The PDK used here is ASAP7 with modified .lib files: the timing, capacitance and power values were changed, while the .lef, .gds and wire RC files are unchanged. All results below are for the modified .lib, and differ from what the original PDK gives.

`src/rtl/serial_word_tx_pkg.sv`:
```
// Shared constants for serial_word_tx: state encodings, data width and counter widths.
// The optional parity state is only reachable when SERIAL_WORD_TX_PARITY_EN is defined.
package serial_word_tx_pkg;

    localparam int DATA_W  = 4;
    localparam int IDX_W   = 2;
    localparam int CNT_W   = 8;
    localparam int STATE_W = 3;

    localparam logic [2:0] ST_IDLE   = 3'd0;
    localparam logic [2:0] ST_START  = 3'd1;
    localparam logic [2:0] ST_DATA   = 3'd2;
    localparam logic [2:0] ST_PARITY = 3'd3;
    localparam logic [2:0] ST_STOP   = 3'd4;

endpackage

```
`src/rtl/bit_period_counter.sv`:
```
// Bit-period counter for serial_word_tx: counts 0..CLKS_PER_BIT-1 and flags the last cycle.
// Wraps to 0 on its own tick, so every bit/state boundary restarts the period.
module bit_period_counter
    import serial_word_tx_pkg::*;
#(
    parameter int unsigned CLKS_PER_BIT = 4
) (
    input  logic clk,
    input  logic reset,
    input  logic clear,
    output logic tick
);

    logic [CNT_W-1:0] cnt;

    assign tick = (cnt == CNT_W'(CLKS_PER_BIT - 1));

    always_ff @(posedge clk) begin
        if (reset || clear) begin
            cnt <= '0;
        end else if (tick) begin
            cnt <= '0;
        end else begin
            cnt <= cnt + CNT_W'(1);
        end
    end

endmodule

```
`src/rtl/serial_word_tx.sv`:
```
// 4-bit serial frame transmitter: start bit, D[0]..D[3], optional even parity, stop bit.
// Define SERIAL_WORD_TX_PARITY_EN to insert the parity bit between data and stop.
module serial_word_tx
    import serial_word_tx_pkg::*;
#(
    parameter int unsigned CLKS_PER_BIT = 4
) (
    input  logic               clk,
    input  logic               reset,
    input  logic               load,
    input  logic [DATA_W-1:0]  D,
    output logic               ready,
    output logic               busy,
    output logic               tx,
    output logic               done,
    output logic [STATE_W-1:0] state_dbg
);

    logic [STATE_W-1:0] state;
    logic [DATA_W-1:0]  shreg;
    logic [IDX_W-1:0]   bit_idx;
    logic [IDX_W-1:0]   next_idx;
    logic               tick;

    assign next_idx  = bit_idx + IDX_W'(1);
    assign state_dbg = state;

    // Counter is held at zero while idle so START always gets a full period.
    bit_period_counter #(
        .CLKS_PER_BIT(CLKS_PER_BIT)
    ) u_bit_period_counter (
        .clk  (clk),
        .reset(reset),
        .clear(state == ST_IDLE),
        .tick (tick)
    );

    always_ff @(posedge clk) begin
        if (reset) begin
            state   <= ST_IDLE;
            shreg   <= '0;
            bit_idx <= '0;
            tx      <= 1'b1;
            ready   <= 1'b1;
            busy    <= 1'b0;
            done    <= 1'b0;
        end else begin
            done <= 1'b0;
            case (state)
                ST_IDLE: begin
                    if (load) begin
                        shreg   <= D;
                        bit_idx <= '0;
                        state   <= ST_START;
                        tx      <= 1'b0;
                        ready   <= 1'b0;
                        busy    <= 1'b1;
                    end
                end
                ST_START: begin
                    if (tick) begin
                        state <= ST_DATA;
                        tx    <= shreg[0];
                    end
                end
                ST_DATA: begin
                    if (tick) begin
                        if (bit_idx == IDX_W'(DATA_W - 1)) begin
`ifdef SERIAL_WORD_TX_PARITY_EN
                            state <= ST_PARITY;
                            tx    <= ^shreg;
`else
                            state <= ST_STOP;
                            tx    <= 1'b1;
`endif
                        end else begin
                            bit_idx <= next_idx;
                            tx      <= shreg[next_idx];
                        end
                    end
                end
`ifdef SERIAL_WORD_TX_PARITY_EN
                ST_PARITY: begin
                    if (tick) begin
                        state <= ST_STOP;
                        tx    <= 1'b1;
                    end
                end
`endif
                ST_STOP: begin
                    if (tick) begin
                        state   <= ST_IDLE;
                        bit_idx <= '0;
                        tx      <= 1'b1;
                        ready   <= 1'b1;
                        busy    <= 1'b0;
                        done    <= 1'b1;
                    end
                end
                default: begin
                    state   <= ST_IDLE;
                    bit_idx <= '0;
                    tx      <= 1'b1;
                    ready   <= 1'b1;
                    busy    <= 1'b0;
                end
            endcase
        end
    end

endmodule

```
`config.mk`:
```
export PLATFORM = asap7
export DESIGN_NAME = serial_word_tx
export DESIGN_NICKNAME = d
export VERILOG_FILES = /design/src/rtl/serial_word_tx_pkg.sv /design/src/rtl/bit_period_counter.sv /design/src/rtl/serial_word_tx.sv
export SDC_FILE = /design/constraint.sdc
export NUM_CORES = 1
export LEC_CHECK = 0
export BUFFER_PORTS_ARGS = -buffer_cell BUFx2_ASAP7_75t_R
export CORE_AREA = 1.2 1.2 6.8 7
export CORNER = WC
export DETAILED_ROUTE_END_ITERATION = 8
export DIE_AREA = 0 0 8 8.2
export HOLD_SLACK_MARGIN = 3.0
export PLACE_DENSITY = 0.84
export REMOVE_ABC_BUFFERS = 1
export SLEW_MARGIN = 5
export SYNTH_ARGS = -nofsm -noshare
export SYNTH_HDL_FRONTEND = slang
export SYNTH_SLANG_ARGS = --single-unit
export TNS_END_PERCENT = 5
export WC_NLDM_LIB_FILES = /design/modified/asap7sc7p5t_AO_RVT_SS_nldm_211120.lib /design/modified/asap7sc7p5t_INVBUF_RVT_SS_nldm_220122.lib /design/modified/asap7sc7p5t_OA_RVT_SS_nldm_211120.lib /design/modified/asap7sc7p5t_SIMPLE_RVT_SS_nldm_211120.lib /design/modified/asap7sc7p5t_SEQ_RVT_SS_nldm_220123.lib
```
`constraint.sdc`:
```
# times in ps, capacitances in fF
create_clock -name clk -period 220 [get_ports clk]
set_input_delay 33 -clock clk [delete_from_list [all_inputs] [get_ports clk]]
set_output_delay 33 -clock clk [all_outputs]
set_load 1 [all_outputs]
```
`asap7_excerpts/config.mk`:
```
# Excerpt of asap7/config.mk
# The design's config.mk overrides what is set with ?=.
export DONT_USE_CELLS          = *x1p*_ASAP7* *xp*_ASAP7*
export DONT_USE_CELLS          += SDF* ICG*
export PLACE_DENSITY ?= 0.60
export MIN_ROUTING_LAYER       ?= M2
export MIN_CLK_ROUTING_LAYER   ?= M4
export MAX_ROUTING_LAYER       ?= M7
```
`asap7_excerpts/tech.lef`:
```
# Excerpt of asap7/lef/asap7_tech_1x_201209.lef
LAYER M2
  TYPE ROUTING ;
  DIRECTION HORIZONTAL ;
  WIDTH 0.018 ;
  PITCH 0.045 0.036 ;
END M2
LAYER M3
  TYPE ROUTING ;
  DIRECTION VERTICAL ;
  PITCH 0.036 ;
  WIDTH 0.018 ;
END M3
LAYER M4
  TYPE ROUTING ;
  DIRECTION HORIZONTAL ;
  PITCH 0.048 ;
  WIDTH 0.024 ;
END M4
LAYER M5
  TYPE ROUTING ;
  DIRECTION VERTICAL ;
  PITCH 0.048 ;
  WIDTH 0.024 ;
END M5
LAYER M6
  TYPE ROUTING ;
  DIRECTION HORIZONTAL ;
  PITCH 0.064 ;
  WIDTH 0.032 ;
END M6
LAYER M7
  TYPE ROUTING ;
  DIRECTION VERTICAL ;
  PITCH 0.064 ;
  WIDTH 0.032 ;
  TYPE ROUTING ;
  DIRECTION VERTICAL ;
END M7
# Excerpt of asap7/lef/asap7sc7p5t_28_R_1x_220121a.lef
SITE asap7sc7p5t
  CLASS CORE ;
  SIZE 0.054 BY 0.270 ;
END asap7sc7p5t
```
`asap7_excerpts/setRC.tcl`:
```
# Excerpt of asap7/setRC.tcl
# Resistance in kohm and capacitance in fF, per um of wire. Final timing uses extracted values instead.
set_layer_rc -layer M2 -resistance 4.62311E-02 -capacitance 1.84542E-01
set_layer_rc -layer M3 -resistance 3.63251E-02 -capacitance 1.53955E-01
set_layer_rc -layer M4 -resistance 2.03083E-02 -capacitance 1.89434E-01
set_layer_rc -layer M5 -resistance 1.93005E-02 -capacitance 1.71593E-01
set_layer_rc -layer M6 -resistance 1.18619E-02 -capacitance 1.76146E-01
set_layer_rc -layer M7 -resistance 1.25311E-02 -capacitance 1.47030E-01
set_wire_rc -signal -resistance 3.23151E-02 -capacitance 1.73323E-01
set_wire_rc -clock -resistance 5.13971E-02 -capacitance 1.44549E-01
```
`asap7_excerpts/modified/cells.lib`:
```
/* modified .lib: these are not the original PDK's values */
/* Excerpt of the modified library that the flow read. Cells: for some kinds of gate, the type with
   the most instances after synthesis of run 1. It also covers part of the worst setup path after
   layout of run 1. Delay tables are given for some arcs of that path, cut to the rows and columns
   near its slews and loads. Where several tables fit an arc's edges, the slowest sets its delay;
   tables that set no delay on this path are left out. Further tables are examples, with their first
   few index points only. Units and nominal conditions, the same in each file, are given once. Other
   cells, attributes and tables are omitted. */
/* /design/modified/asap7sc7p5t_AO_RVT_SS_nldm_211120.lib (modified) */
library (asap7sc7p5t_AO_RVT_SS_nldm_211120) {
  delay_model : table_lookup;
  capacitive_load_unit (1,ff);
  leakage_power_unit : "1pW";
  time_unit : "1ps";
  voltage_unit : "1V";
  nom_voltage : 0.63;
  lu_table_template (delay_template_7x7_x1) {
    variable_1 : input_net_transition;
    variable_2 : total_output_net_capacitance;
  }
  cell (AOI21x1_ASAP7_75t_R) {
    area : 0.11664;
    leakage_power () {
      value : 1609.81;
    }
    pin (Y) {
      direction : output;
      function : "(!A1 * !B) + (!A2 * !B)";
      max_capacitance : 23.04;
      timing () {
        related_pin : "A1";
        timing_sense : negative_unate;
        timing_type : combinational;
        cell_rise (delay_template_7x7_x1) {
          index_1 ("5, 10");
          index_2 ("0.36, 0.72");
          values ( \
            "6.02225, 7.25135", \
            "6.6167, 7.85475" \
          );
        }
      }
    }
    pin (A1) {
      direction : input;
      capacitance : 1.41035;
    }
    pin (A2) {
      direction : input;
      capacitance : 1.21293;
    }
    pin (B) {
      direction : input;
      capacitance : 1.4609;
    }
  }
}
/* /design/modified/asap7sc7p5t_INVBUF_RVT_SS_nldm_220122.lib (modified) */
library (asap7sc7p5t_INVBUF_RVT_SS_nldm_211120) {
  lu_table_template (delay_template_7x7_x1) {
    variable_1 : input_net_transition;
    variable_2 : total_output_net_capacitance;
  }
  cell (BUFx2_ASAP7_75t_R) {
    area : 0.0729;
    leakage_power () {
      value : 1282.41;
    }
    pin (Y) {
      direction : output;
      function : "A";
      max_capacitance : 92.16;
      timing () {
        related_pin : "A";
        timing_sense : positive_unate;
        timing_type : combinational;
        cell_rise (delay_template_7x7_x1) {
          index_1 ("5, 10, 20");
          index_2 ("1.44, 2.88");
          values ( \
            "16.5968, 20.1993", \
            "17.8869, 21.5054", \
            "20.33, 23.9159" \
          );
        }
      }
    }
    pin (A) {
      direction : input;
      capacitance : 0.541955;
    }
  }
  cell (INVx1_ASAP7_75t_R) {
    area : 0.04374;
    leakage_power () {
      value : 544.512;
    }
    pin (Y) {
      direction : output;
      function : "!A";
      max_capacitance : 46.08;
      timing () {
        related_pin : "A";
        timing_sense : negative_unate;
        timing_type : combinational;
        cell_rise (delay_template_7x7_x1) {
          index_1 ("5, 10");
          index_2 ("0.72, 1.44, 2.88");
          values ( \
            "7.94882, 11.6986, 19.103", \
            "9.3644, 13.1401, 20.5529" \
          );
        }
      }
    }
    pin (A) {
      direction : input;
      capacitance : 0.630855;
    }
  }
}
/* /design/modified/asap7sc7p5t_OA_RVT_SS_nldm_211120.lib (modified) */
library (asap7sc7p5t_OA_RVT_SS_nldm_211120) {
  lu_table_template (delay_template_7x7_x1) {
    variable_1 : input_net_transition;
    variable_2 : total_output_net_capacitance;
  }
  cell (OA211x2_ASAP7_75t_R) {
    area : 0.11664;
    leakage_power () {
      value : 1997.8;
    }
    pin (Y) {
      direction : output;
      function : "(A1 * B * C) + (A2 * B * C)";
      max_capacitance : 92.16;
      timing () {
        related_pin : "A1";
        timing_sense : positive_unate;
        timing_type : combinational;
        cell_rise (delay_template_7x7_x1) {
          index_1 ("5, 10, 20");
          index_2 ("1.44, 2.88");
          values ( \
            "21.5653, 25.2843", \
            "22.3562, 26.066", \
            "24.0441, 27.7648" \
          );
        }
      }
    }
    pin (A1) {
      direction : input;
      capacitance : 0.561122;
    }
    pin (A2) {
      direction : input;
      capacitance : 0.59694;
    }
    pin (B) {
      direction : input;
      capacitance : 0.452528;
    }
    pin (C) {
      direction : input;
      capacitance : 0.465193;
    }
  }
}
/* /design/modified/asap7sc7p5t_SIMPLE_RVT_SS_nldm_211120.lib (modified) */
library (asap7sc7p5t_SIMPLE_RVT_SS_nldm_211120) {
  lu_table_template (delay_template_7x7_x1) {
    variable_1 : input_net_transition;
    variable_2 : total_output_net_capacitance;
  }
  power_lut_template (power_template_7x7_x1) {
    variable_1 : input_transition_time;
    variable_2 : total_output_net_capacitance;
  }
  cell (AND2x4_ASAP7_75t_R) {
    area : 0.1458;
    pin (Y) {
      direction : output;
      function : "(A * B)";
      max_capacitance : 184.32;
      timing () {
        related_pin : "B";
        timing_sense : positive_unate;
        timing_type : combinational;
        cell_rise (delay_template_7x7_x1) {
          index_1 ("5, 10, 20, 40");
          index_2 ("2.88, 5.76, 11.52");
          values ( \
            "16.9008, 20.4487, 26.7209", \
            "17.8737, 21.4155, 27.6906", \
            "19.9759, 23.5062, 29.7871", \
            "23.8572, 27.3806, 33.6552" \
          );
        }
      }
    }
    pin (A) {
      direction : input;
      capacitance : 1.34347;
    }
    pin (B) {
      direction : input;
      capacitance : 1.28997;
    }
  }
  cell (AND3x1_ASAP7_75t_R) {
    area : 0.08748;
    leakage_power () {
      value : 1161.01;
    }
    pin (Y) {
      direction : output;
      function : "(A * B * C)";
      max_capacitance : 46.08;
      internal_power () {
        related_pin : "C";
        rise_power (power_template_7x7_x1) {
          index_1 ("5, 10, 20");
          index_2 ("0.72, 1.44");
          values ( \
            "0.0492703, 0.0511012", \
            "0.0480945, 0.0498847", \
            "0.0464566, 0.0481335" \
          );
        }
      }
    }
    pin (A) {
      direction : input;
      capacitance : 0.773622;
    }
    pin (B) {
      direction : input;
      capacitance : 0.720698;
    }
    pin (C) {
      direction : input;
      capacitance : 0.719584;
    }
  }
  cell (NAND2x1_ASAP7_75t_R) {
    area : 0.08748;
    leakage_power () {
      value : 744.527;
    }
    pin (Y) {
      direction : output;
      function : "(!A) + (!B)";
      max_capacitance : 46.08;
      timing () {
        related_pin : "A";
        timing_sense : negative_unate;
        timing_type : combinational;
        cell_rise (delay_template_7x7_x1) {
          index_1 ("5, 10, 20");
          index_2 ("0.72, 1.44");
          values ( \
            "9.66157, 12.7251", \
            "10.7228, 13.8127", \
            "13.0062, 16.0773" \
          );
        }
      }
      internal_power () {
        related_pin : "B";
        rise_power (power_template_7x7_x1) {
          index_1 ("5, 10, 20");
          index_2 ("0.72, 1.44");
          values ( \
            "0.100642, 0.10379", \
            "0.0965088, 0.10045", \
            "0.0932991, 0.0954252" \
          );
        }
      }
    }
    pin (A) {
      direction : input;
      capacitance : 1.08213;
    }
    pin (B) {
      direction : input;
      capacitance : 1.0816;
    }
  }
  cell (NOR2x1_ASAP7_75t_R) {
    area : 0.08748;
    leakage_power () {
      value : 919.72;
    }
    pin (Y) {
      direction : output;
      function : "(!A * !B)";
      max_capacitance : 46.08;
      timing () {
        related_pin : "A";
        timing_sense : negative_unate;
        timing_type : combinational;
        cell_rise (delay_template_7x7_x1) {
          index_1 ("5, 10");
          index_2 ("0.72, 1.44");
          values ( \
            "7.94848, 10.599", \
            "8.87878, 11.549" \
          );
        }
      }
    }
    pin (A) {
      direction : input;
      capacitance : 0.883793;
    }
    pin (B) {
      direction : input;
      capacitance : 0.898315;
    }
  }
  cell (OR2x2_ASAP7_75t_R) {
    area : 0.08748;
    pin (Y) {
      direction : output;
      function : "(A) + (B)";
      max_capacitance : 92.16;
      timing () {
        related_pin : "B";
        timing_sense : positive_unate;
        timing_type : combinational;
        cell_fall (delay_template_7x7_x1) {
          index_1 ("10, 20");
          index_2 ("1.44, 2.88, 5.76");
          values ( \
            "19.7844, 22.6565, 27.3919", \
            "21.3372, 24.2161, 28.9523" \
          );
        }
      }
    }
    pin (A) {
      direction : input;
      capacitance : 0.567641;
    }
    pin (B) {
      direction : input;
      capacitance : 0.584185;
    }
  }
  cell (OR3x1_ASAP7_75t_R) {
    area : 0.08748;
    leakage_power () {
      value : 600.87;
    }
    pin (Y) {
      direction : output;
      function : "(A) + (B) + (C)";
      max_capacitance : 46.08;
      timing () {
        related_pin : "C";
        timing_sense : positive_unate;
        timing_type : combinational;
        cell_fall (delay_template_7x7_x1) {
          index_1 ("10, 20");
          index_2 ("0.72, 1.44, 2.88, 5.76");
          values ( \
            "24.3558, 27.397, 32.3737, 40.8924", \
            "25.4594, 28.4959, 33.4616, 41.976" \
          );
        }
      }
    }
    pin (A) {
      direction : input;
      capacitance : 0.659015;
    }
    pin (B) {
      direction : input;
      capacitance : 0.613084;
    }
    pin (C) {
      direction : input;
      capacitance : 0.613709;
    }
  }
  cell (XOR2x2_ASAP7_75t_R) {
    area : 0.16038;
    leakage_power () {
      value : 1909.09;
    }
    pin (Y) {
      direction : output;
      function : "(A * !B) + (!A * B)";
      max_capacitance : 92.16;
      timing () {
        related_pin : "B";
        timing_sense : negative_unate;
        timing_type : combinational;
        when : "A";
        cell_rise (delay_template_7x7_x1) {
          index_1 ("5, 10, 20, 40");
          index_2 ("1.44, 2.88");
          values ( \
            "39.4008, 44.2984", \
            "40.8047, 45.7067", \
            "43.6992, 48.6053", \
            "49.1453, 54.0379" \
          );
        }
      }
    }
    pin (A) {
      direction : input;
      capacitance : 1.0506;
    }
    pin (B) {
      direction : input;
      capacitance : 1.11743;
    }
  }
}
/* /design/modified/asap7sc7p5t_SEQ_RVT_SS_nldm_220123.lib (modified) */
library (asap7sc7p5t_SEQ_RVT_SS_nldm_220123) {
  lu_table_template (delay_template_7x7) {
    variable_1 : input_net_transition;
    variable_2 : total_output_net_capacitance;
  }
  power_lut_template (passive_power_template_7x1) {
    variable_1 : input_transition_time;
  }
  cell (DFFHQNx1_ASAP7_75t_R) {
    area : 0.2916;
    leakage_power () {
      value : 2770.45;
    }
    pin (QN) {
      direction : output;
      function : "IQN";
      max_capacitance : 46.08;
      timing () {
        related_pin : "CLK";
        timing_sense : non_unate;
        timing_type : rising_edge;
        cell_fall (delay_template_7x7) {
          index_1 ("20, 40");
          index_2 ("1.44, 2.88");
          values ( \
            "47.9538, 55.541", \
            "51.9138, 59.5028" \
          );
        }
      }
    }
    pin (CLK) {
      direction : input;
      capacitance : 0.41984;
      internal_power () {
        when : "(!D * !QN)";
        fall_power (passive_power_template_7x1) {
          index_1 ("5, 10");
          values ( \
            "0.297859, 0.296471" \
          );
        }
      }
    }
    pin (D) {
      direction : input;
      capacitance : 0.493242;
    }
    ff (IQN,IQNN) {
      clocked_on : "CLK";
      next_state : "!D";
    }
  }
}
```
Results with the modified .lib:
# Yosys cells after proc, flatten, opt, wreduce, memory -nomap -nowiden
# Cells that the tools add are included.
dict set report op_classes {
  add_sub_neg 2
  order_cmp 1
  eq_ne 11
  muxes 24
  bitwise_logic 3
  n_reduce_logical 10
}
# operator n
set ops {}
lappend ops {{two-way mux 3 bit} 5}
lappend ops {{!= test 2 bit (second input constant)} 6}
lappend ops {{one-hot mux 3 bit (4 select lines)} 1}
lappend ops {{AND reduction 5 bit} 2}
lappend ops {{two-way mux 1 bit} 9}
lappend ops {{adder 8 x 1 -> 8 bit (second input constant)} 1}
lappend ops {{== test 8 x 2 -> 1 bit (second input constant)} 1}
lappend ops {{two-way mux 2 bit} 4}
lappend ops {{one-hot mux 2 bit (4 select lines)} 1}
lappend ops {{one-hot mux 1 bit (3 select lines)} 2}
lappend ops {{OR reduction 2 bit} 3}
lappend ops {{one-hot mux 1 bit (4 select lines)} 1}
lappend ops {{AND reduction 4 bit} 1}
lappend ops {{== test 3 x 1 -> 1 bit (second input constant)} 1}
lappend ops {{== test 3 x 2 -> 1 bit (second input constant)} 1}
lappend ops {{== test 3 bit (second input constant)} 1}
lappend ops {{logical NOT 3 bit} 1}
lappend ops {{< comparator 2 x 3 -> 1 bit (second input constant)} 1}
lappend ops {{NOT 1 bit} 3}
lappend ops {{AND reduction 3 bit} 1}
lappend ops {{adder 2 x 1 -> 2 bit (second input constant)} 1}
lappend ops {{binary-select mux 1 bit (select 2 bit)} 1}
lappend ops {{== test 2 bit (second input constant)} 1}
lappend ops {{AND reduction 2 bit} 1}
lappend ops {{logical OR 1 bit} 1}
dict set report totals {
  ff_bits 21
  inputBits 7
  output_inout_bits 7
}

# Logic depth before layout (Yosys ltp)
# Gate-level depths: netlist of run 1.
dict set report logic_depth {
  word_depth 6
  mapped_depth 6
}

# Hierarchy
# From an unflattened synthesis of run 1, not the netlist that was laid out.
dict set report unflattened {
  cells_unflattened 118
  hier_area_um2 16.213
}
# mod n_inst cells_per_inst area_each_um2
set by_module_without_submodules {}
lappend by_module_without_submodules {serial_word_tx 1 79 10.541}
lappend by_module_without_submodules {bit_period_counter 1 39 5.672}

# Worst setup path after synthesis of run 1
# OpenSTA, ideal clock, no wires.
dict set report synth_path {
  path_kind {register to register}
  start {reg u_bit_period_counter.cnt[0]}
  end {reg u_bit_period_counter.cnt[7]}
  setup_ps 15.3
  t_arrival_ps 212.4
  required_ps 204.7
  path_slack_ps -7.8
  path_stages_with_launch 7
  path_cell_list {DFFHQNx1 BUFx6f OR4x1 OR2x2 OR3x1 XOR2x2 AND2x4}
}
dict set report synth_via {
  elab_chain_cells 2
  elab_cells_between_ends 3
  cone_classes {add/sub (1); eq/ne (1); reduce/logical (1)}
}
# element line_no
set synth_lines {}
lappend synth_lines {{start, declared} bit_period_counter.sv:14} ;# logic [CNT_W-1:0] cnt;
lappend synth_lines {{start signal, assigned} bit_period_counter.sv:24} ;# cnt <= cnt + CNT_W'(1);
lappend synth_lines {{branches (longest 2 deep; another with adder 8 x 1 -> 8 bit)} -}
# Parallel ways; which one is timed is not known.
# A chain may end at the register's enable or synchronous reset.

# Worst setup path after layout of run 1
dict set report layout_path {
  start {reg u_bit_period_counter.cnt[3]}
  end {reg u_bit_period_counter.cnt[7]}
}
# The elaborated chain is that of the path after synthesis.

# Cells and area after synthesis of run 1, for the excerpt's cell types
# cell n area_um2
set synth_cell_usage {}
lappend synth_cell_usage {DFFHQNx1 21 6.124}
lappend synth_cell_usage {AND3x1 15 1.312}
lappend synth_cell_usage {NAND2x1 13 1.137}
lappend synth_cell_usage {INVx1 9 0.394}
lappend synth_cell_usage {OA211x2 6 0.700}
lappend synth_cell_usage {OR3x1 6 0.525}
lappend synth_cell_usage {AOI21x1 5 0.583}
lappend synth_cell_usage {BUFx2 5 0.364}
lappend synth_cell_usage {NOR2x1 3 0.262}
lappend synth_cell_usage {XOR2x2 2 0.321}
lappend synth_cell_usage {AND2x4 1 0.146}
lappend synth_cell_usage {OR2x2 1 0.087}
lappend synth_cell_usage {{other types (14)} 27 2.945}
lappend synth_cell_usage {total 114 14.901}

# Cell delays on the worst setup path of the routed design of run 1
# Extracted parasitics: loads include the wires, and delays are computed at the effective capacitance, not at the whole load.
dict set report layout_path_start {
  path_kind {register to register}
  launch_clock_arrival_ps 44.2
}
# cell pins edge_in_out wire_delay_in_ps input_slew_ps fanout output_load_fF arc_delay_ps t_out_ps
set layout_arcs {}
lappend layout_arcs {DFFHQNx1 {CLK -> QN} {rise -> fall} 0.0 33.8 3 2.75 57.5 101.6}
lappend layout_arcs {OR4x1 {D -> Y} {fall -> fall} 0.2 31.4 2 1.44 37.2 139.1}
lappend layout_arcs {OR2x2 {B -> Y} {fall -> fall} 0.2 16.6 3 2.64 23.1 162.4}
lappend layout_arcs {OR3x1 {C -> Y} {fall -> fall} 0.2 13.1 2 1.98 29.6 192.1}
lappend layout_arcs {XOR2x2 {B -> Y} {fall -> rise} 0.1 17.7 1 1.38 42.8 235.0}
lappend layout_arcs {AND2x4 {B -> Y} {rise -> rise} 0.1 15.9 1 0.57 16.3 251.4}
dict set report layout_capture {
  t_arrival_ps 251.4
  required_ps 257.6
  path_slack_ps 6.2
}

Results with the modified .lib:
==> results by group, run 1 <==
Synth
  – Syn avg cell area: 0.1307 um2
  – #FFs+latches synth: 21
  – Synth Warn #: 1
  – Top_reg_cell synth: DFFHQNx1
  – Synthesized area: 14.90 um2
  – Largest cells by area after synthesis: DFFHQNx1, AND3x1, NAND2x1
  – Cell taking the most area after synthesis: DFFHQNx1
  – Synth async-reset ratio: 0%
  – Synth unique cells: 26
  – Register area share after synthesis: 41.10%
  – Post-Syn Instances: 114
  – Synth top area share: 41.10%

Power
  – Clock power frac: 30.5%
  – Total Power: 122.0 uW
  – Worst ir drop on vdd: 3.552 mV
  – Pleak: 0.1705 uW
  – Sw Ratio: 33.20%
  – NetSw: 40.50 uW
  – P_int: 81.31 uW
  – Power per Cell Area: 6898 mW/mm2
  – Part of the power in registers: 52.4%
  – Combinational share of power: 17.1%

Setup path
  – Setup crit start: u_bit_period_counter.cnt[3]
  – Critical Path End Type: register
  – Max incr delay on CP: 57 ps
  – R2R Path Start: u_bit_period_counter.cnt[3]
  – R2r endpoint: u_bit_period_counter.cnt[7]
  – Slowest cell on crit path: DFFHQNx1
  – WP data required: 258 ps
  – Crit-path cells: OR4x1 > OR2x2 > OR3x1 > XOR2x2 > AND2x4
  – R2R depth: 5
  – Worst-path fanout max: 3
  – Worst R2R Setup Slack: 6 ps
  – Crit Path Category: register to register
  – Setup crit start kind: register
  – Arrival @ worst endpoint: 251 ps

Detailed routing
  – M2 wire length: 100 um
  – 1st-pass router iterations: 2
  – Routed wl M4: 17 um
  – WL M3: 119 um
  – Final wirelength: 251 um
  – Drt first-iter violations: 39
  – DRC: 0
  – Vias per cell: 5.897
  – Detailed-route wire length per cell: 1.434 um
  – Vias: 1032
  – ANT nets after route: 0

Timing
  – Clock Skews: 4.756 ps
  – Fin crit share: 97.20%
  – Final setup margin: 6.152 ps
  – Final Max Slew Viols: 0
  – Fmax: 4676 MHz
  – Final setup TNS: 0 ps
  – Least-Margin Pin Slew: 120.0 ps
  – Minimum clock period after layout: 213.8 ps
  – Final hold violations: 0
  – Final setup vio count: 0
  – RSZ-0062 raised after global routing: no
  – Max_slew headroom: 62.50%

Floorplan
  – Std-Cell Rows: 20
  – Die H: 8.200 um
  – Core area: 29.74 um2
  – Die area: 65.60 um2
  – Starting Density: 50.10%
  – Die width: 8 um
  – # IOs: 14

Final layout
  – Area delta synth->final: 18.69%
  – Most frequent cells in the layout: BUFx2, DFFHQNx1, AND3x1
  – Share of cells above drive strength 1: 40.00%
  – Final Util: 59.46%
  – Net count, final: 143
  – Commonest non-fill, non-tap cell in the layout: BUFx2
  – Antenna diodes: 0

CTS
  – Longest Clk Path Bufs: 2
  – H-tree depth: 1
  – Clk pin slew, worst setup/hold paths: 37 ps
  – Skew-Pair Late Insertion Delay: 46 ps
  – CTS tree: built
  – Clock sinks: 21
  – Clk root buf: BUFx2
  – TritonCTS Buffers: 3
  – Post-CTS setup buffer count: 0

Global routing
  – Total gr overflow: 0
  – Vias in the first global route: 996
  – First-pass GRT wire length: 428 um
  – Total track usage: 4.938%
  – Largest net degree at the start of global routing: 12

Placed design
  – Gpl congestion: 0.4816
  – HPWL after DPL: 194.3 um
  – PortBufs: 13
  – Pre-CTS setup slack: 4.754 ps

Status
  – Status: complete, no violations

Worst hold path
  – WHS Endpoint: shreg[2]
  – Hold_sp: D[2]
  – Min-delay worst type: primary input to register
  – Hold path cells: 2

Job
  – Max-cap violations: 0
worst max-delay path by stage:
stage | to | slack [ps]
floorplan | u_bit_period_counter.cnt[7] | -8
global placement | u_bit_period_counter.cnt[7] | 9
detailed placement | u_bit_period_counter.cnt[7] | 5
CTS | state_dbg[1] | 5
global route | u_bit_period_counter.cnt[7] | 1
finish | u_bit_period_counter.cnt[7] | 6
what timing repair did:
| item | in CTS | in global routing |
|---|---|---|
| gates resized for setup | 0 | 4 |
| setup endpoints to repair | 0 | 2 |
| hold buffers | 0 | 0 |
power groups by stage:
stage          Clock, uW  Combinational [uW]  Sequential [uW]
6_report            37.2                20.9             63.9
5_1_grt             40.4                22.1             64.1
4_1_cts             37.5                20.8             63.9
3_5_place_dp           0                20.8             66.1
3_3_place_gp           0                20.4             66.0
2_1_floorplan          0                13.4             66.7
through the flow:
stage | hold WS [ps] | cells | instance area, um2
after floorplan | 27.01 | 107 | 14.30
after global placement | 55.68 | 171 | 17.22
after detailed placement | 56.73 | 171 | 17.22
after CTS | 13.88 | 175 | 17.51
after global routing | 11.48 | 175 | 17.69
final | 14.22 | 175 | 17.69
layout make-up:
cell class	instances	area, um2
Clock buffer	4	0.2916
Fill cell	150	12.06
Inverter	10	0.4520
Multi-Input combinational cell	76	7.888
Sequential cell	21	6.138
Tap cell	40	1.166
Timing Repair Buffer	24	1.750
critical path, delay by kind of cell, from the launching register on:
kind	cells	cell delay, ps
and+or+nand+nor	4	106
xor gates and xnor gates	1	43
DFF	1	57
registers in the layout, summed over array words and instances, names as in the netlist:
name                      flops
done                          1
tx                            1
u_bit_period_counter.cnt      8
state_dbg                     3
ready                         1
shreg                         4
bit_idx                       2
busy                          1
cells by family (layout without fill, tap and decap cells):
group,after synthesis,count (layout),synth area share [%]
DFF,21,21,41.10
xor gates and xnor gates,2,2,2.153
and+or+nand+nor,50,50,30.53
AOI/OAI and AO/OA,24,24,19.18
buffers and inverters,17,38,7.045
cell usage after synthesis (3+ instances only):
library cell and n:
AND3x1 15, OA211x2 6, AND2x2 7, AO21x1 5, OR3x1 6, AOI21x1 5, NOR2x1 3, INVx1 9
BUFx2 5, DFFHQNx1 21, NAND2x1 13
routing by layer:
layer  global-route usage [%]  vias up  share of wire [%]
M1                          -      430                  -
M2                      10.91      529                 40
M3                      9.250       62                 47
M4                      1.029       11                6.8
M5                      3.048        0                5.2
M6                          0        0                  0
M7                          0        -                  0
Note: power is estimated with default switching activity, not from simulation.
==> run 2: changes to the inputs <==
- CORE_AREA: 1.2 1.2 6.8 7 -> 1.2 1.2 6.5 6.7
- DIE_AREA: 0 0 8 8.2 -> 0 0 7.7 7.9
- PLACE_DENSITY: 0.84 -> 0.87
- clock period: 220 -> 210 ps (I/O delays scaled with it)
Results with the modified .lib:
==> run 2 against run 1 <==
  * Clock skew fell by 1.0 ps
  * Worst hold slack worse by 1.4 ps
  * Sequential power grew 4.2%
  * Sequential share of layout area down 1.8 points
  * Register-to-register slack about the same
  * Wire length increased by 2.4%
  * Non-clock buffer count increased by 11
  * Flip-flop and latch count did not move
  * Critical path type unchanged
  * Largest cell class unchanged
  * Largest power group unchanged
==> results by group, run 2 (synthesis results as in run 1) <==
Power
  – Pleak: 0.1842 uW
  – Worst ir drop on vdd: 3.595 mV
  – Total Power: 129.9 uW
  – Power per Cell Area: 6974 mW/mm2

Job
  – Max-cap violations: 0

Placed design
  – Placement Cell Area: 17.76 um2
  – PortBufs: 13
  – Pre-CTS setup slack: -1.252 ps
  – HPWL after DPL: 193.9 um
  – Gpl congestion: 0.4841

Floorplan
  – Die H: 7.900 um
  – # IOs: 14
  – Std-Cell Rows: 19
  – Die width: 7.700 um
  – Starting Density: 55.45%
  – Die area: 60.83 um2
  – Core area: 26.87 um2

CTS
  – H-tree depth: 1
  – TritonCTS Buffers: 3
  – Clk root buf: BUFx2
  – Longest Clk Path Bufs: 2
  – CTS tree: built
  – Skew-Pair Late Insertion Delay: 46 ps
  – Clk pin slew, worst setup/hold paths: 36 ps
  – Clock sinks: 21

Setup path
  – R2R depth: 5
  – Crit Path Category: register to register
  – Worst R2R Setup Slack: 5 ps
  – R2R Path Start: u_bit_period_counter.cnt[3]
  – WP data required: 249 ps
  – Setup crit start kind: register
  – Critical Path End Type: register
  – Arrival @ worst endpoint: 243 ps
  – R2r endpoint: u_bit_period_counter.cnt[7]
  – Worst-path fanout max: 3

Final layout
  – Share of cells above drive strength 1: 45.21%
  – Final Cell Area: 18.63 um2
  – Multi-input gate area: 8.004 um2
  – Fillers: 129
  – Max reg flops: 8
  – Commonest non-fill, non-tap cell in the layout: BUFx2
  – Final Util: 69.34%
  – Net count, final: 154
  – Area delta synth->final: 25.05%
  – Seq. cell area: 6.124 um2
  – Most frequent cells in the layout: BUFx2, DFFHQNx1, AND3x1
  – Biggest register: u_bit_period_counter.cnt
  – Antenna diodes: 0

Detailed routing
  – Drt first-iter violations: 21
  – 1st-pass router iterations: 2
  – Vias per cell: 5.799
  – ANT nets after route: 0
  – Detailed-route wire length per cell: 1.397 um
  – DRC: 0
  – Vias: 1067
  – Final wirelength: 257 um

Status
  – Status: complete, no violations

Timing
  – Clock Skews: 3.716 ps
  – Fmax: 4888 MHz
  – Max_slew headroom: 79.43%
  – Minimum clock period after layout: 204.6 ps
  – Fin crit share: 97.43%
  – Final hold violations: 0
  – Final Max Slew Viols: 0
  – Final setup vio count: 0
  – Final setup margin: 5.406 ps
  – Hold WS: 12.82 ps
  – Least-Margin Pin Slew: 65.83 ps

Global routing
  – Total track usage: 5.649%
  – Top Usage Layer GRT: M2
  – Vias in the first global route: 1038
  – M3 global-route usage: 11.27%
  – M4 Resource Use GR: 2.049%
  – M2 Track Usage GR: 12.06%
  – First-pass GRT wire length: 438 um
  – Total gr overflow: 0
  – Largest net degree at the start of global routing: 12

Worst hold path
  – WHS Endpoint: shreg[0]
  – Hold_sp: D[0]
  – Hold path cells: 2
  – Min-delay worst type: primary input to register
run 2: cell types whose count changed in the layout (fill, tap and decap cells not counted):
cell	before	now
BUFx3	0	2
NAND2x2	0	1
BUFx2	28	36
BUFx6f	0	1
NAND2x1	13	12
DFFHQNx2	1	0
NOR2x2	0	1
DFFHQNx1	20	21
NOR2x1	3	2
run 2: power breakdown:
| group | internal (uW) | total (uW) | switching [uW] |
|---|---|---|---|
| clock | 12.6 | 39.0 | 26.4 |
| combinational | 9.89 | 24.3 | 14.2 |
| sequential | 64.1 | 66.6 | 2.51 |
run 2: area by class of cell:
class,instances,share of cell area [%]
multi-input combinational,76,42.96
sequential,21,32.86
timing repair buffer,35,14.24
tap,38,5.947
inverter,10,2.426
clock buffer,4,1.565
run 2: worst max-delay path by stage:
stage / from / end / slack [ps] / cells after the start
6_report: u_bit_period_counter.cnt[3] / u_bit_period_counter.cnt[7] / 5 / 5
3_5_place_dp: u_bit_period_counter.cnt[2] / state_dbg[2] / -1 / 6
5_1_grt: u_bit_period_counter.cnt[3] / state_dbg[1] / -0.04 / 5
2_1_floorplan: u_bit_period_counter.cnt[0] / u_bit_period_counter.cnt[7] / -18 / 5
3_3_place_gp: u_bit_period_counter.cnt[2] / state_dbg[2] / 3 / 6
4_1_cts: u_bit_period_counter.cnt[2] / state_dbg[2] / -2 / 6
run 2: repair_timing:
item,4_1_cts,5_1_grt
setup endpoints to repair,2,10
hold buffers,0,1
gates resized for setup,0,6
pin swaps,0,3
hold endpoints to repair,0,2
setup buffers,3,0
run 2: worst max-delay path: stages (launching register included):
cell and delay, ps:
DFFHQNx1 55, OR4x1 33, OR2x2 21, OR3x1 29
XOR2x2 42, AND2x4 16
run 2: layer usage:
metal | vias to the layer above | wire (um)
M1 | 452 | -
M2 | 538 | 97
M7 | - | 0
M4 | 12 | 22
M5 | 0 | 9
M3 | 65 | 128
M6 | 0 | 0
run 2: per-stage QoR:
stage / instances / TNS, ps
2_1_floorplan: 107 / -17.98
3_3_place_gp: 176 / 0
3_5_place_dp: 176 / -1.252
4_1_cts: 183 / -2.028
5_1_grt: 184 / -0.04069
6_report: 184 / 0
==> run 3: changes to the inputs <==
--- a/config.mk
+++ b/config.mk
@@ -8,8 +8,8 @@
 export BUFFER_PORTS_ARGS = -buffer_cell BUFx2_ASAP7_75t_R
-export CORE_AREA = 1.2 1.2 6.5 6.7
+export CORE_AREA = 1.2 1.2 7.1 7.3
 export CORNER = WC
 export DETAILED_ROUTE_END_ITERATION = 8
-export DIE_AREA = 0 0 7.7 7.9
+export DIE_AREA = 0 0 8.3 8.5
 export HOLD_SLACK_MARGIN = 3.0
-export PLACE_DENSITY = 0.87
+export PLACE_DENSITY = 0.75
 export REMOVE_ABC_BUFFERS = 1
--- a/constraint.sdc
+++ b/constraint.sdc
@@ -4,2 +4,2 @@
 set_output_delay 31.5 -clock clk [all_outputs]
-set_load 1 [all_outputs]
+set_load 10 [all_outputs]
Results with the modified .lib:
==> run 3 against run 2 <==
  * Via count is 3.0% higher
  * First-iteration DRC count is 120% higher
  * Non-clock buffer count grew 1
  * Maximum frequency fell by 0.68%
  * Cell count up 3.8%
  * Clock skew increased by 0.45 ps
  * Wire length is 4.7% higher
  * Die area is 16% higher
  * Clock power up 3%
  * Critical path type unchanged
==> results by group, run 3 (synthesis results as in run 1) <==
Status
  – Status: complete, no violations

Setup path
  – WP data required: 246 ps
  – Setup crit start: u_bit_period_counter.cnt[3]
  – Arrival @ worst endpoint: 242 ps
  – Setup crit start kind: register
  – Worst-path fanout max: 3
  – Crit Path Category: register to register
  – R2R Path Start: u_bit_period_counter.cnt[3]
  – Critical Path End Type: register
  – Worst R2R Setup Slack: 4 ps

Final layout
  – Antenna diodes: 0
  – Net count, final: 155
  – Fillers: 189
  – Area delta synth->final: 27.49%
  – Multi-input gate area: 8.004 um2
  – Most frequent cells in the layout: BUFx2, DFFHQNx1, AND3x1
  – Commonest non-fill, non-tap cell in the layout: BUFx2
  – Share of cells above drive strength 1: 46.26%
  – Final Instance Count excl. Fillers: 191
  – Biggest register: u_bit_period_counter.cnt
  – Max reg flops: 8
  – Final Util: 54.84%
  – Seq. cell area: 6.138 um2

Placed design
  – HPWL after DPL: 208.7 um
  – PortBufs: 13
  – Placed Cells incl. Taps: 183
  – Pre-CTS setup slack: -0.5512 ps
  – Gpl congestion: 0.4583

Power
  – Power per Cell Area: 7174 mW/mm2
  – Pleak: 0.1911 uW
  – Worst ir drop on vdd: 4.826 mV

Timing
  – RSZ-0062 raised after global routing: yes
  – Final setup TNS: 0 ps
  – Clock Skews: 4.162 ps
  – Fmax: 4855 MHz
  – Final hold violations: 0
  – Fin crit share: 98.09%
  – Final Max Slew Viols: 0
  – Final setup vio count: 0
  – Least-Margin Pin Slew: 68.19 ps
  – Final setup margin: 4.014 ps
  – Minimum clock period after layout: 206.0 ps
  – Max_slew headroom: 78.69%

Detailed routing
  – Drt first-iter violations: 46
  – Vias per cell: 5.754
  – 1st-pass router iterations: 2
  – Vias: 1099
  – Final wirelength: 269 um
  – Detailed-route wire length per cell: 1.408 um
  – DRC: 0
  – ANT nets after route: 0

Floorplan
  – Die H: 8.500 um
  – Core area: 34.64 um2
  – Die area: 70.55 um2
  – Std-Cell Rows: 22
  – # IOs: 14
  – Die width: 8.300 um
  – Starting Density: 43.01%

CTS
  – Clk root buf: BUFx2
  – H-tree depth: 1
  – CTS tree: built
  – Skew-Pair Late Insertion Delay: 46 ps
  – Longest Clk Path Bufs: 2
  – Clock sinks: 21
  – Clk pin slew, worst setup/hold paths: 37 ps
  – TritonCTS Buffers: 3

Worst hold path
  – Min-delay worst type: primary input to register
  – Hold_sp: reset

Global routing
  – Total track usage: 5.083%
  – First-pass GRT wire length: 456 um
  – Total gr overflow: 0
  – Largest net degree at the start of global routing: 12
  – Vias in the first global route: 1123

Job
  – Max-cap violations: 0
[run 3: final timing paths]
check                                      to  cells past startpoint
setup / recovery  u_bit_period_counter.cnt[7]                      5
hold / removal                           busy                      3
setup reg to reg  u_bit_period_counter.cnt[7]                      5
hold reg to reg                            tx                      3
[run 3: through the flow]
stage	hold WS, ps	area, um2	power, uW
6_report	12.10	19.00	136.3
5_1_grt	10.37	19.00	140.8
4_1_cts	12.11	18.66	135.8
3_5_place_dp	50.32	17.93	96.94
3_3_place_gp	49.93	17.93	96.50
2_1_floorplan	25.51	14.30	89.61
[run 3: layout make-up]
cell class	instances	share of cell area [%]
multi-input cells	76	42.13
repair buffers	36	14.89
inverters	10	2.379
clock buffers	4	1.535
flip-flops and latches	21	32.31
well taps	44	6.754
[run 3: critical path, stage by stage, from the launching register on]
cell and delay, ps:
DFFHQNx1 56, OR4x1 33, OR2x2 21, OR3x1 28
XOR2x2 42, AND2x4 16
[run 3: report_power, final]
part / internal (uW) / leakage, uW / switching, uW
logic: 9.67 / 0.139 / 20.2
registers: 64.1 / 0.0500 / 2.20
clock network: 12.6 / 0.00256 / 27.3
total: 86.4 / 0.191 / 49.8
[run 3: metal layers]
metal / part of all wire [%] / wire, um / vias to the layer above / track usage, %
M1: - / - / 454 / -
M2: 35 / 95 / 601 / 8.870
M3: 55 / 148 / 32 / 12.06
M4: 5.6 / 15 / 12 / 1.891
M5: 3.7 / 10 / 0 / 1.636
M6: 0 / 0 / 0 / 0
M7: 0 / 0 / - / 0
[run 3: timing repair]
item,4_1_cts,5_1_grt
endpoints found under the setup margin,5,6
pin swaps,2,3
endpoints found under the hold margin,1,0
resized for setup,6,7
setup buffers,2,1
hold buffers,1,0
